## config.mk

```make
export PLATFORM = ihp-sg13g2
export DESIGN_NAME = dft_scan_ctrl
export DESIGN_NICKNAME = d
export VERILOG_FILES = /design/src/rtl/dft_scan_ctrl.sv
export SDC_FILE = /design/constraint.sdc
export NUM_CORES = 1
export LEC_CHECK = 0
export ABC_AREA = 1
export BUFFER_PORTS_ARGS = -buffer_cell sg13g2_buf_2
export CAP_MARGIN = 0
export CORE_MARGIN = 24
export CORE_UTILIZATION = 25
export DETAILED_ROUTE_END_ITERATION = 7
export GPL_ROUTABILITY_DRIVEN = 0
export GPL_TIMING_DRIVEN = 0
export PLACE_DENSITY_LB_ADDON = 0.1
export SYNTH_ARGS = -nofsm -noshare
export SYNTH_HDL_FRONTEND = slang
export SYNTH_SLANG_ARGS = --single-unit
```

## constraint.sdc

```tcl
create_clock -name clk_i -period 3.4 [get_ports clk_i]
set_clock_uncertainty 0.15 [all_clocks]
set_input_delay 0.17 -clock clk_i [delete_from_list [all_inputs] [get_ports clk_i]]
set_output_delay 0.17 -clock clk_i [all_outputs]
set_load 0.1 [all_outputs]
```

## src/rtl/dft_scan_ctrl.sv

```systemverilog
// Scan-out sequencer: captures DUT state, then shifts the scan chain out one
// word at a time through the SIPO buffer and hands each committed word to the
// host over a valid/ready port. The DUT clock is gated off whenever a word is
// waiting in the buffer or at the host, so the chain never loses a bit.
//
// state   | meaning
// --------+----------------------------------------------------------------
// IDLE    | no pass in progress, all controls low
// CAPTURE | functional capture cycles with the DUT clock running
// ARM     | requesting a buffer operation, waiting for buf_op_ack
// SHIFT   | shifting one word of the chain into the buffer
// WAIT_C  | chain frozen, waiting for buf_op_commit
// OUT     | committed word presented to the host
// DONE    | one-cycle completion pulse
module dft_scan_ctrl #(
    parameter int unsigned CHAIN_LEN   = 256,
    parameter int unsigned WORD_W      = 32,
    parameter int unsigned CAP_CYCLES  = 1,
    parameter int unsigned ACK_TIMEOUT = 8
) (
    input  logic              clk_i,
    input  logic              rst_ni,
    input  logic              start_i,
    input  logic              abort_i,
    output logic              busy_o,
    output logic              done_o,
    output logic              err_o,
    output logic              dut_clk_en_o,
    output logic              sc_sen_o,
    output logic              buf_op_o,
    output logic              buf_val_op_o,
    output logic              buf_sin_sel_o,
    input  logic              buf_op_ack_i,
    input  logic              buf_op_commit_i,
    input  logic              buf_scaning_i,
    input  logic [WORD_W-1:0] dft_out_i,
    output logic [WORD_W-1:0] out_data_o,
    output logic              out_val_o,
    input  logic              out_rdy_i
);

    localparam int unsigned NUM_WORDS = CHAIN_LEN / WORD_W;
    localparam int unsigned BIT_W     = $clog2(WORD_W) + 1;
    localparam int unsigned WCNT_W    = $clog2(NUM_WORDS) + 1;

    localparam logic [BIT_W-1:0]  BIT_LAST  = BIT_W'(WORD_W - 1);
    localparam logic [WCNT_W-1:0] WORD_LAST = WCNT_W'(NUM_WORDS - 1);
    // tmo starts at 0 on state entry, so the last allowed cycle is N-1.
    localparam logic [3:0]        CAP_LAST  = 4'(CAP_CYCLES - 1);
    localparam logic [3:0]        TMO_LAST  = 4'(ACK_TIMEOUT - 1);

    typedef enum logic [2:0] {
        IDLE    = 3'd0,
        CAPTURE = 3'd1,
        ARM     = 3'd2,
        SHIFT   = 3'd3,
        WAIT_C  = 3'd4,
        OUT     = 3'd5,
        DONE    = 3'd6
    } state_t;

    state_t              state_q, state_d;
    logic [BIT_W-1:0]    bit_cnt_q, bit_cnt_d;
    logic [WCNT_W-1:0]   word_cnt_q, word_cnt_d;
    logic [3:0]          tmo_q, tmo_d;
    logic                err_q, err_d;

    // State, counters and sticky error register.
    always_ff @(posedge clk_i or negedge rst_ni) begin
        if (!rst_ni) begin
            state_q    <= IDLE;
            bit_cnt_q  <= '0;
            word_cnt_q <= '0;
            tmo_q      <= '0;
            err_q      <= 1'b0;
        end else begin
            state_q    <= state_d;
            bit_cnt_q  <= bit_cnt_d;
            word_cnt_q <= word_cnt_d;
            tmo_q      <= tmo_d;
            err_q      <= err_d;
        end
    end

    // Next-state, counter and error update.
    always_comb begin
        state_d    = state_q;
        bit_cnt_d  = bit_cnt_q;
        word_cnt_d = word_cnt_q;
        err_d      = err_q;

        unique case (state_q)
            IDLE: begin
                if (start_i && !abort_i) begin
                    err_d      = 1'b0;
                    word_cnt_d = '0;
                    state_d    = CAPTURE;
                end
            end
            CAPTURE: begin
                if (tmo_q == CAP_LAST) state_d = ARM;
            end
            ARM: begin
                if (buf_op_ack_i) begin
                    bit_cnt_d = '0;
                    state_d   = SHIFT;
                end else if (tmo_q == TMO_LAST) begin
                    err_d   = 1'b1;
                    state_d = IDLE;
                end
            end
            SHIFT: begin
                // The buffer only reports scanning once it has seen sc_sen.
                if ((bit_cnt_q != '0) && !buf_scaning_i) err_d = 1'b1;
                bit_cnt_d = bit_cnt_q + BIT_W'(1);
                if (bit_cnt_q == BIT_LAST) state_d = WAIT_C;
            end
            WAIT_C: begin
                if (buf_op_commit_i) begin
                    state_d = OUT;
                end else if (tmo_q == TMO_LAST) begin
                    err_d   = 1'b1;
                    state_d = IDLE;
                end
            end
            OUT: begin
                if (out_rdy_i) begin
                    word_cnt_d = word_cnt_q + WCNT_W'(1);
                    state_d    = (word_cnt_q == WORD_LAST) ? DONE : ARM;
                end
            end
            DONE: begin
                state_d = IDLE;
            end
            default: begin
                state_d = IDLE;
            end
        endcase

        if (buf_op_commit_i && (state_q != WAIT_C)) err_d = 1'b1;

        // Abort leaves the error flag exactly as it was.
        if (abort_i && (state_q != IDLE)) begin
            state_d = IDLE;
            err_d   = err_q;
        end

        if (state_d != state_q) tmo_d = '0;
        else if (tmo_q == 4'hF)  tmo_d = tmo_q;
        else                     tmo_d = tmo_q + 4'd1;
    end

    // Moore outputs decoded from the registered state.
    always_comb begin
        busy_o        = (state_q != IDLE);
        done_o        = 1'b0;
        dut_clk_en_o  = 1'b0;
        sc_sen_o      = 1'b0;
        buf_op_o      = 1'b0;
        buf_val_op_o  = 1'b0;
        buf_sin_sel_o = 1'b0;
        out_val_o     = 1'b0;
        unique case (state_q)
            CAPTURE: dut_clk_en_o = 1'b1;
            ARM:     buf_op_o     = 1'b1;
            SHIFT: begin
                dut_clk_en_o  = 1'b1;
                sc_sen_o      = 1'b1;
                buf_op_o      = 1'b1;
                buf_val_op_o  = 1'b1;
                buf_sin_sel_o = 1'b1;
            end
            OUT:     out_val_o    = 1'b1;
            DONE:    done_o       = 1'b1;
            default: ;
        endcase
    end

    assign err_o      = err_q;
    // The datapath only reloads on commit, so this is stable throughout OUT.
    assign out_data_o = dft_out_i;

endmodule

```

== Word level (Yosys, flattened, before mapping) ==
Cells that the tools add are included.

* Register bits after elaboration: 18
* Bits of input ports: 40

* Equality and inequality tests: 20
* Multiplexer cells: 29
* Add/subtract/negate cells: 3
* Bitwise gates (word level): 1
* Reductions and logical operators: 18

{| class="wikitable"
|+ Operators with widths
! cell !! count
|-
| 3-bit 2-to-1 mux || 9
|-
| 3-bit one-hot mux with 6 select lines || 1
|-
| 4-bit 2-to-1 mux || 4
|-
| 3-bit inequality test, second input constant || 5
|-
| 6-bit one-hot mux with 2 select lines || 1
|-
| 1-bit 2-to-1 mux || 11
|-
| 3-bit equality test, second input constant || 3
|-
| 4-bit by 1-bit adder with 4-bit output, second input constant || 2
|-
| 4-bit by 3-bit equality test with 1-bit output, second input constant || 2
|-
| 2-bit inequality test, second input constant || 4
|-
| 4-bit one-hot mux with 2 select lines || 1
|-
| 6-bit by 1-bit adder with 6-bit output, second input constant || 1
|-
| 3-bit by 2-bit equality test with 1-bit output, second input constant || 2
|-
| 6-bit by 5-bit equality test with 1-bit output, second input constant || 1
|-
| 6-bit 2-to-1 mux || 1
|-
| 6-bit AND reduction || 1
|-
| 6-bit nonzero test || 1
|-
| 5-bit nonzero test || 1
|-
| 4-bit equality test, second input constant || 1
|-
| 1-bit logical AND || 4
|-
| 4-bit zero test || 1
|-
| 1-bit one-hot mux with 4 select lines || 1
|-
| 2-bit nonzero test || 2
|-
| 2-bit OR reduction || 2
|-
| other kinds (8) || 9
|}

== Logic depth before layout (Yosys ltp) ==
Gate-level depths: netlist (run 1).

* Word-level depth: 7
* Mapped depth: 12
* Gate-level depth less buffers: 12

== Least setup slack after synthesis (run 1) ==
OpenSTA, ideal clock, no wires.

* Kind: reg-to-reg
* From: register state_q[2]
* To: register tmo_q[0]
* Data required time: 3.120 ns
* Cell stages (with the launch flop): 10
* Data arrival time: 1.312 ns
* Clock period less this slack: 1.592 ns
* Setup slack: 1.808 ns
* Cells stage by stage: dfrbpq_1 -> inv_4 -> nand2_2 -> nor2_2 -> nand4_1 -> nand2_1 -> nand3_1 -> nand2_1 -> nand2_2 -> nor3_1

* Longest elaborated chain between the ends: 6
* Elaborated cells between the ends (all ways): 20
* Those cells by class: 7 x eq/ne; 10 x mux; 3 x reduce/logical

{| class="wikitable"
|+ RTL lines
! item !! line !! source
|-
| start: declaration || 62 || <nowiki>state_t state_q, state_d;</nowiki>
|-
| start signal: assignment || 77 || <nowiki>state_q <= state_d;</nowiki>
|-
| 3-bit 2-to-1 mux || 107, 121 ||
|-
| 3-bit 2-to-1 mux (on tied branches) || 119, 104 ||
|-
| 3-bit one-hot mux with 6 select lines || 92 || <nowiki>unique case (state_q)</nowiki>
|-
| 3-bit 2-to-1 mux || 143 || <nowiki>if (abort_i && (state_q != IDLE)) begin</nowiki>
|-
| 3-bit inequality test * || 148 || <nowiki>if (state_d != state_q) tmo_d = '0;</nowiki>
|-
| 2-bit inequality test (no line) / 4-bit 2-to-1 mux (equally long branches) || - ||
|-
| end signal: assignment || 80 || <nowiki>tmo_q <= tmo_d;</nowiki>
|-
| end: declaration || 65 || <nowiki>logic [3:0] tmo_q, tmo_d;</nowiki>
|}

Every way passes the cells marked *; elsewhere a longest branch is shown, timed or not.
A chain may end at the register's enable or synchronous reset.

== Worst setup path after layout (run 1) ==
Ends and elaborated chain as after synthesis.

==> run summary, run 1 <==
Synthesis produced around 190 cells. The number of nets at the end of the flow is 284. The initial standard-cell utilization of the core is 0.262. Static timing analysis puts the maximum clock frequency at between 0.6 and 0.7 GHz. Clock latency on the worst-skew pair, taken at its later pin, is about 0.19 ns. On the critical path the largest part of the delay comes from simple AND/OR/NAND/NOR gates. The floorplan step defined a core boundary enclosing 8530 um^2. Using the TritonRoute via totals, the vias-per-cell ratio works out to 5.12.

Timing analysis after detailed placement gives a worst setup slack of roughly 1.8 ns. The max-fanout violation count came out at 0. The reported leakage power is 0.365 uW. The run finished with clean final reports. The worst voltage drop across the vdd grid came out at 0.00361 V. Setup repair after global routing left no endpoint under its margin. The number of nets in the synthesized netlist is 226. Traced cell by cell, the critical path runs through inv_4, nand2_2, nor2_2, buf_1, nand4_1, nand2_1, nand3_1, nand2_1, nand2_2, nor3_1. The combined global-route utilization of all metal layers is 0.0415. The arrival time at the worst endpoint is 1.46 ns.

The layout overhead on the synthesized area is 24.2%. The area of the mapped netlist came out at 2230 um^2. The number of gates resized after CTS is 0. The delay contributed by the slowest stage of the critical path came out at 0.26 ns.

The first global-routing pass estimated 8850 um of wire. The critical path is of the flop to flop type. The smallest clock period supported by the final layout is computed as around 1.6 ns. The startpoint of the most critical setup path is state_q[2].

The maximum fanout encountered on the critical timing path came out at 8. The setup-violating endpoint count in the final report came out at 0. For flop-to-flop paths, the worst setup slack is 1.85 ns. The remaining antenna violation count after routing came out at 0. The power density over the cells is between 300 and 400 nW/um^2. The number of max-slew violations in the final report is 0. The first routing iteration left between 50 and 60 violations. The worst path required time came out at approximately 3.3 ns.

In the final layout, the share of cells above drive strength 1 is 0.258. The number of different library cells used by synthesis comes to 22. Across the placement rows, the number of tap cells is 0.

At the pin with the least slew margin, the transition time is 0.237 ns. In this run the critical register-to-register path is launched from state_q[2]. The number of buffers created by CTS came out at 5. The setup TNS came out at 0 ns.

The min-delay analysis places its worst path in the category input port to async pin. The full die area came out at 20300 um^2. The kind of start point of the critical path is a flop. Counting flops and latches in the post-synthesis netlist gives 18. The die outline width is between 100 and 150 um. The library cells used most frequently in the layout, excluding fill and tap cells, are 48 x buf_2, 37 x buf_1, 30 x nand2_1. In this run the clock root is driven by a buf_4.

Wires add up to 6000 um. The placement row count is 24. The maximum number of pins on one net before global-route repair is 9.

The fraction of the yosys area taken by sequential cells is 0.395. The die boundary height is approximately 140 um. The final instance area came out at 2770 um^2.

The count of vias placed by the detailed router came out at roughly 1.3k. No sink is reached through more buffers than the 2 on the longest clock path. After filler insertion, the fill cell instance count of the layout stands at 609.

The cell with the biggest individual delay on the critical path is dfrbpq_1. The relative slew slack came out at 0.906. The critical path contains buffers and inverters numbering 2 combined. The finished layout holds 244 standard cells, fillers aside. The final hold violation count is 0. After detailed routing, the average wire length per cell comes to approximately 25 um. The estimated wirelength of the detail-placed design is 5300 um. The count of cells along the worst register-to-register path is 10.

For this run, the number of Yosys warnings is 1. The post-place instance area is 2690 um^2. STA classifies the critical path endpoint as a flop. The clock sink count is 18. The commonest non-fill, non-tap cell in the layout is buf_2. The number of antenna diodes in the final layout is 0.

The count of H-tree levels built during CTS is 2. The number of setup buffers added after CTS is 0. The aggregate global routing overflow is 0. The first detailed-routing pass ran for 4 iterations. The count of port buffers added during placement came out at 48. The number of hold-repair buffers added at the cts stage is 0. TritonCTS built the clock tree. Following the worst setup path forward leads to its endpoint at tmo_q[0]. The via count of the first global-routing pass is 1332. The number of design rule violations left after detail routing is 0. The smallest setup slack after layout came out at about 1.8 ns. The number of antenna violations at the first check in global routing came out at 0. The number of cells after detailed placement is 237.

The period utilization is 0.457. 81 I/O pins were placed. The max capacitance violation total is 0. The mean instance size in the synthesized netlist is 12.0 um^2. The path length in cells of the critical path came out at 10. After clock tree synthesis, the clock-pin slew on the worst setup and hold paths is roughly 0.04 ns. The endpoint identified for the worst register-to-register timing path is tmo_q[0].
-- layout make-up --
class / instances / area [um^2] / share of cell area
Inverter: 23 / 138 / 0.0497
Sequential cell: 18 / 882 / 0.318
Clock buffer: 5 / 72.6 / 0.0262
Timing Repair Buffer: 51 / 457 / 0.165
Buffer: 34 / 247 / 0.0889
Clock inverter: 2 / 10.9 / 0.00392
Multi-Input combinational cell: 111 / 967 / 0.349
-- cells in the mapped netlist --
master | count | area [um^2]
nand2b_1 | 6 | 54.4
a21oi_1 | 10 | 90.7
a22oi_1 | 1 | 10.8
nand3b_1 | 1 | 12.7
inv_2 | 1 | 7.26
o21ai_1 | 8 | 72.6
nor2b_1 | 6 | 54.4
nand4_1 | 3 | 32.7
nand2_2 | 2 | 21.8
nor3_2 | 2 | 32.7
inv_1 | 20 | 109
xnor2_1 | 1 | 14.5
nand2_1 | 30 | 218
a21o_1 | 1 | 12.7
inv_4 | 2 | 21.8
dfrbpq_1 | 18 | 882
nor2_2 | 3 | 32.7
and3_1 | 1 | 12.7
nor3_1 | 8 | 72.6
nand3_1 | 10 | 90.7
nor2_1 | 18 | 131
buf_1 | 34 | 247
-- state kept, by name, indices dropped and copies added, names as in the netlist --
register    cells
bit_cnt_q       6
word_cnt_q      4
tmo_q           4
state_q         3
err_o           1
-- power by group --
part           total [uW]  switching, uW  internal, uW
clock                 109           52.7          55.8
sequential            386           26.4           360
combinational         427            321           106
total                 922            400           522
-- worst min-delay path by stage --
| stage | slack, ns | depth (start not counted) | start | to |
|---|---|---|---|---|
| detailed placement | 0.14 | 2 | word_cnt_q[2] | word_cnt_q[2] |
| global placement | 0.14 | 2 | word_cnt_q[2] | word_cnt_q[2] |
| floorplan | 0.12 | 0 | rst_ni | bit_cnt_q[0] |
| global route | 0.05 | 1 | rst_ni | word_cnt_q[1] |
| finish | 0.05 | 1 | rst_ni | word_cnt_q[3] |
| CTS | 0.05 | 1 | rst_ni | word_cnt_q[1] |
-- stage by stage --
stage | utilization | total power (uW) | hold slack, ns
floorplan | - | 728 | 0.117
global placement | 0.313 | 824 | 0.137
detailed placement | 0.315 | 822 | 0.139
CTS | 0.325 | 931 | 0.0546
global route | 0.325 | 982 | 0.0519
finish | 0.325 | 922 | 0.0504
-- cell families after synthesis --
kind of cell	synth area share
simple gates	0.343
xor+xnor	0.00650
flops	0.395
buf+inv	0.172
compound gates	0.0837
-- routing by layer --
| metal | vias up | global-route usage | wire (um) |
|---|---|---|---|
| Metal1 | 685 | - | - |
| Metal2 | 555 | 0.0908 | 2790 |
| Metal3 | 10 | 0.0766 | 3160 |
| Metal4 | 0 | 0 | 37 |
| Metal5 | - | 0 | 0 |
Note: power is estimated with default switching activity, not from simulation.
==> run 2, diff against run 1 <==
clock period = 1.46 ns   (was 3.4 ns; I/O delays follow)
==> run 2 against run 1 <==
Net effect: via count decreased by 0.64%; cell count increased by 5.3%; sequential cell count unchanged; worst setup slack got worse by 1.8 ns; maximum frequency increased by 12%; largest cell class unchanged.
==> run summary, run 2 (synthesis gave the netlist of run 1 again) <==
Dividing the detail-routed wire length by the instance count gives between 20 and 25 um. The count of vias placed by the detailed router came out at 1242. The worst setup path is launched from a flop. The count of H-tree levels built during CTS is 2.

The number of flip-flops under the largest register name is 6. The estimated wirelength of the detail-placed design is 5250 um. Max-cap violations in this run came to 0. The via count of the first global-routing pass came out at ~1.4k.

The combined global-route utilization of all metal layers came out at 0.0422. The number of nets at the end of the flow came out at ~300. Leaving out fill and tap cells, the most frequent cells in the layout are 49 x buf_2, 46 x buf_1, 27 x nand2_1. In the final layout, the registers with the most flip-flops are bit_cnt_q (6), tmo_q (4), word_cnt_q (4). The die boundary height came out at 143 um. The number of design rule violations left after detail routing came out at 0.

The count of port buffers added during placement is 48. The number of filler cells placed in the layout is 592. The setup slack on the worst flop-to-flop path is 0.08 ns. The count of cells along the worst register-to-register path is 10. The maximum number of pins on one net before global-route repair came out at 9. The category of the most critical setup path is flop to flop. The endpoint of the most critical register-to-register path is tmo_q[1].

The number of tap cells inserted is 0. The number of antenna violations at the first check in global routing is 0. The number of ports placed on the die boundary is between 80 and 90. The clock period minus worst slack came out at 1.38 ns. The post-place instance area came out at ~2700 um^2. Measured against its own limit, the worst slew margin works out to 0.900. The startpoint identified for the worst hold timing path is abort_i. The final instance area is 2930 um^2. The area of the core came out at 8530 um^2. The arrival time at the worst endpoint came out at 1.29 ns. Setup violations remaining at the end of the flow were counted as 0. The tree is rooted in a buf_4.

The worst voltage drop across the vdd grid came out at 0.00803 V. 0 antenna diodes ended up in the layout. The clock sink count is 18. The layout overhead on the synthesized area is 31.0%.

The reported leakage power is 0.360 uW. For this configuration, the core starts out at a cell density of 0.262. The longest clock path from root to sink contains 2 buffers.

The number of buffers created by CTS is 5. The full die area is 20300 um^2. The final hold violation count is 0. The signal on the critical path passes through inv_4, nand2_2, nor2_2, buf_8, nand4_1, nand2_1, nand3_1, nand2_1, nand2_2, nor3_1. The worst path required time is 1.36 ns. The number of max-slew violations in the final report was 0. The critical path crosses 10 cells after its start point. The layout cell share with drive strength beyond 1 is 0.284. The post-layout instance count excluding filler cells came out at 257.

The average vias per placed instance came out at 4.83. The die outline width is 143 um. The insertion delay of the later-clocked pin in the worst-skew pair came out at 0.19 ns.

The max-fanout violation count came out at 0. The cell with the biggest individual delay on the critical path is dfrbpq_2. Along the worst path, the maximum fanout reaches 8. The worst register-to-register path begins at state_q[2]. The final routed wirelength across all metal layers came out at 6110 um. The flow ran to the end, and the final reports show no timing, DRC or antenna violations. The cell family contributing the most delay on the critical path is simple AND/OR/NAND/NOR gates. The DRC violation total after the first TritonRoute iteration came out at 38.

The remaining antenna violation count after routing is 0. Row generation in the floorplan step produced 24 rows. Leaving out fill and tap cells, the most frequent cell in the layout is buf_2. The aggregate global routing overflow is 0. The first-pass iteration count of the detailed router came out at 3. The number of cells after detailed placement is approximately 240. The worst hold path belongs to the class input port to flop. Power spread over the standard cell area amounts to 755 nW/um^2.

The clock slew at the register clock pins of the worst setup and hold paths is roughly 0.040 ns. The worst setup path is captured at a flop. bit_cnt_q holds more flip-flops than any other register.

The first global-routing pass estimated between 8000 and 9000 um of wire. In this design, the stage delay of the slowest critical-path cell is 0.22 ns. The instance count along the most critical hold path is 4. After routing, the total negative slack on setup checks comes to 0 ns. The number of buffer and inverter instances along the worst setup path is 2. The period utilization came out at 0.947. TritonCTS built the clock tree. The pin slew with the least headroom to its limit is 0.251 ns.

The highest attainable clock frequency came out at 0.723 GHz. For hold timing, the worst endpoint is state_q[0].
## run 2: cell count changes in the layout (fill, tap and decap cells not counted), sizes merged
cell	previous run	this run
dlygate4sd3	0	2
buf	90	101
## run 2: power breakdown
group	internal, uW	switching [uW]
logic	273	767
registers	846	63.3
clock network	138	122
total	1260	952
## run 2: area by class of cell
class	instances	area, um^2	share of cell area
Buffer	34	247	0.0843
Timing Repair Buffer	63	581	0.198
Sequential cell	18	889	0.304
Clock buffer	6	79.8	0.0273
Multi-Input combinational cell	111	982	0.335
Clock inverter	2	10.9	0.00372
Inverter	23	138	0.0471
## run 2: worst max-delay path by stage
stage | startpoint | endpoint
final | state_q[2] | tmo_q[1]
after CTS | state_q[2] | tmo_q[1]
after detailed placement | state_q[2] | tmo_q[1]
after global routing | state_q[2] | tmo_q[1]
after floorplan | state_q[2] | tmo_q[0]
after global placement | state_q[2] | tmo_q[1]
## run 2: tightest hold or removal path: stages
cell	delay [ns]
buf_2	0.06
nand2_2	0.10
nand2_2	0.07
inv_1	0.03
## run 2: per-stage QoR
step           setup WS (ns)   util  total power, uW  hold slack (ns)
6_report              0.0769  0.343             2210           0.0238
3_3_place_gp          0.0360  0.313             1930            0.138
2_1_floorplan        -0.0812      -             1700           0.0200
4_1_cts               0.0138  0.331             2190           0.0583
5_1_grt              -0.0172  0.343             2340           0.0356
3_5_place_dp         -0.0537  0.316             1930            0.124
## run 2: timing repair
action	in CTS	in global routing
pin swaps	0	6
setup endpoints to repair	4	4
setup buffers	0	10
endpoints found under the hold margin	3	0
cloned	0	0
hold buffers	2	0
resized for setup	1	7
## run 2: routing by layer
layer,GRT usage,vias to the layer above,wire [um]
Metal5,0,-,0
Metal4,0,0,5
Metal3,0.0877,2,3630
Metal2,0.0793,528,2470
Metal1,-,712,-
==> run 3, diff against run 2 <==
clock period = 1.2 ns   (was 1.46 ns; I/O delays follow)
==> run 3 against run 2 <==
Net effect: the run now ends with hold timing, setup timing unresolved; core utilization is 2.8 points higher; maximum frequency is 4.3% higher; worst setup slack worse by 0.20 ns; combinational power is 40% higher; clock power is 23% higher; die area stayed put; first-iteration DRC count is 13% higher; power is 31% higher; via count is 7.0% higher; wire length is 6.4% higher; critical path type unchanged; largest cell class unchanged; highest routed layer unchanged.
==> run summary, run 3 (synthesis gave the netlist of run 1 again) <==
The flow ran to the end, but the final reports show violations. The final reports fail on hold timing, setup timing. The clock sink count came out at 18. Along the worst path, the maximum fanout reaches 4.

The post-route total power came out at 2880 uW. The count of vias placed by the detailed router came out at ~1.3k. At the later pin of the worst-skew pair, clock insertion delay measures 0.19 ns. The combined global-route utilization of all metal layers is 0.0443.

Setup repair after global routing could not meet its margin everywhere. The count of H-tree levels built during CTS is 2. After clock tree synthesis, the flow added hold-fix buffers numbering 1. The number of max-slew violations in the final report came out at 0. The global-route wire length before repair is between 9000 and 10000 um. The number of cells after detailed placement is 238. The count of antenna diodes in the layout is 0.

The delay contributed by the slowest stage of the critical path is 0.22 ns. In this run the clock root is driven by a buf_4. TritonCTS built the clock tree. After layout, the worst setup slack is -0.126 ns.

In the final layout, the registers with the most flip-flops are bit_cnt_q (6), tmo_q (4), word_cnt_q (4). VDD sags by at most 0.0109 V. The final hold violation count is 1.

Port buffering added 48 buffers. The average vias per placed instance came out at 4.90. The path class of the tightest hold or removal check is input port to flop. After the first detailed-routing iteration, the DRC count stood at 43.

The initial standard-cell utilization of the core came out at 0.262. For the worst setup path, the data required time is ~1.1 ns. The relative slew slack came out at 0.903.

The worst setup path is captured at a flop. The final hold slack came out at -0.0789 ns. Summed over all nets, the switching power comes to 1240 uW. The number of buffers created by CTS is 5. The max capacitance violation total came out at 0. In the layout the commonest cells are 60 x buf_1, 44 x buf_2, 21 x nand2_1. Entering global routing, the biggest net connects 9 pins. The portion of total power attributed to the clock network is 0.111. The final routed wirelength across all metal layers is 6500 um. The post-layout instance count excluding filler cells is 271. Data arrives at the worst endpoint at 1.24 ns. The clock slew at the register clock pins of the worst setup and hold paths came out at 0.04 ns. The remaining antenna violation count after routing is 0. The number of buffers on the longest clock path is 2. The layout overhead on the synthesized area came out at 41.8%. Pin placement for this block handled 81 I/O pins. Of the cells placed in the final design, the portion with a size suffix greater than 1 is 0.343. Ranked by flip-flop count, first place goes to bit_cnt_q.

The smallest clock period supported by the final layout is computed as 1.33 ns. The floorplan has 24 rows. The first TritonRoute pass finished after 4 iterations. The number of flip-flops under the largest register name is 6.

The number of antenna violations at the first check in global routing came out at 0. The number of design rule violations left after detail routing came out at 0. The floorplan step set the die height to 143 um.

The highest attainable clock frequency came out at 0.754 GHz. The pin slew with the least headroom to its limit came out at 0.244 ns. The number of tap cells inserted came out at 0. The post-detailed-route wirelength per cell is ~24 um. The number of nets at the end of the flow came out at 310. The die outline width came out at 143 um. The share of power burned in registers came out at 0.384. After legalization and detailed placement, the total HPWL measured 5420 um. The via count of the first global-routing pass is 1442. The category of the most critical setup path is flop to flop. The cell-internal power is 1640 uW. The signal on the critical path passes through inv_4, nand2_2, nor2_2, buf_8, nand4_1, nand2_1, nand3_1, nand2_1, nand2_2, nor3_2. The cell with the biggest individual delay on the critical path is dfrbpq_2. The aggregate global routing overflow is 0. Once layout is complete, the utilization of the core stands at 0.371. The die covers 20300 um^2. The core region is 8530 um^2. The period utilization is 1.11. The family of cells with the greatest summed delay on the critical path is simple AND/OR/NAND/NOR gates.

The worst setup path is launched from a flop. The commonest non-fill, non-tap cell in the layout is buf_1. The max-fanout violation count came out at 0. The number of buffers and inverters on the critical path is 2. The reported leakage power is 0.351 uW. The power density over the cells came out at 911 nW/um^2. The setup-violating endpoint count in the final report is 6. Of the total power, the share spent switching nets is 0.431. The power share of the combinational group came out at 0.506.
==> run 3: metal layers <==
layer | vias up | GRT usage | part of all wire | routed length [um]
Metal1 | 741 | - | - | -
Metal2 | 586 | 0.0836 | 0.43 | 2830
Metal3 | 2 | 0.0918 | 0.56 | 3670
Metal4 | 0 | 0 | 0.0011 | 7
Metal5 | - | 0 | 0 | 0
==> run 3: worst paths after layout <==
check	cells past startpoint	from	end	slack, ns
max reg2reg	10	state_q[2]	tmo_q[2]	-0.13
max	10	state_q[2]	tmo_q[2]	-0.13
min	3	out_rdy_i	word_cnt_q[0]	-0.08
min reg2reg	2	word_cnt_q[2]	word_cnt_q[2]	0.15
max in group asynchronous	3	rst_ni	bit_cnt_q[0]	0.57
min in group asynchronous	2	rst_ni	word_cnt_q[1]	0.01
==> run 3: layout make-up <==
| class | count | area [um^2] |
|---|---|---|
| clock buffer | 6 | 79.8 |
| buffer | 34 | 247 |
| clock inverter | 2 | 10.9 |
| multi-input combinational | 111 | 1060 |
| timing repair buffer | 77 | 735 |
| inverter | 23 | 143 |
| sequential | 18 | 889 |
| fill | 578 | 5370 |
==> run 3: metrics by stage <==
stage,cell area [um^2],TNS [ns],setup slack [ns]
final,3170,-0.595,-0.126
after global routing,3170,-1.20,-0.231
after CTS,3040,-0.593,-0.134
after detailed placement,2730,-1.29,-0.288
after global placement,2700,-0.855,-0.222
after floorplan,2260,-3.19,-0.340
==> run 3: worst min-delay path, delay by kind of cell <==
family                 cells  cell delay, ns
buffers and inverters      1            0.07
AND/OR/NAND/NOR            1            0.04
AO/OA/AOI/OAI              1            0.06
==> run 3: repair_timing <==
| item | in CTS | in global routing |
|---|---|---|
| resized for setup | 15 | 13 |
| pin swaps | 10 | 6 |
| endpoints found under the hold margin | 2 | 1 |
| setup buffers | 17 | 8 |
| setup endpoints to repair | 9 | 14 |
==> run 3: power groups by stage <==
stage	Sequential [uW]	Clock, uW	Combinational (uW)
detailed placement	1110	0	1250
floorplan	1150	0	933
CTS	1110	332	1390
global route	1120	359	1580
global placement	1120	0	1250
finish	1110	319	1460
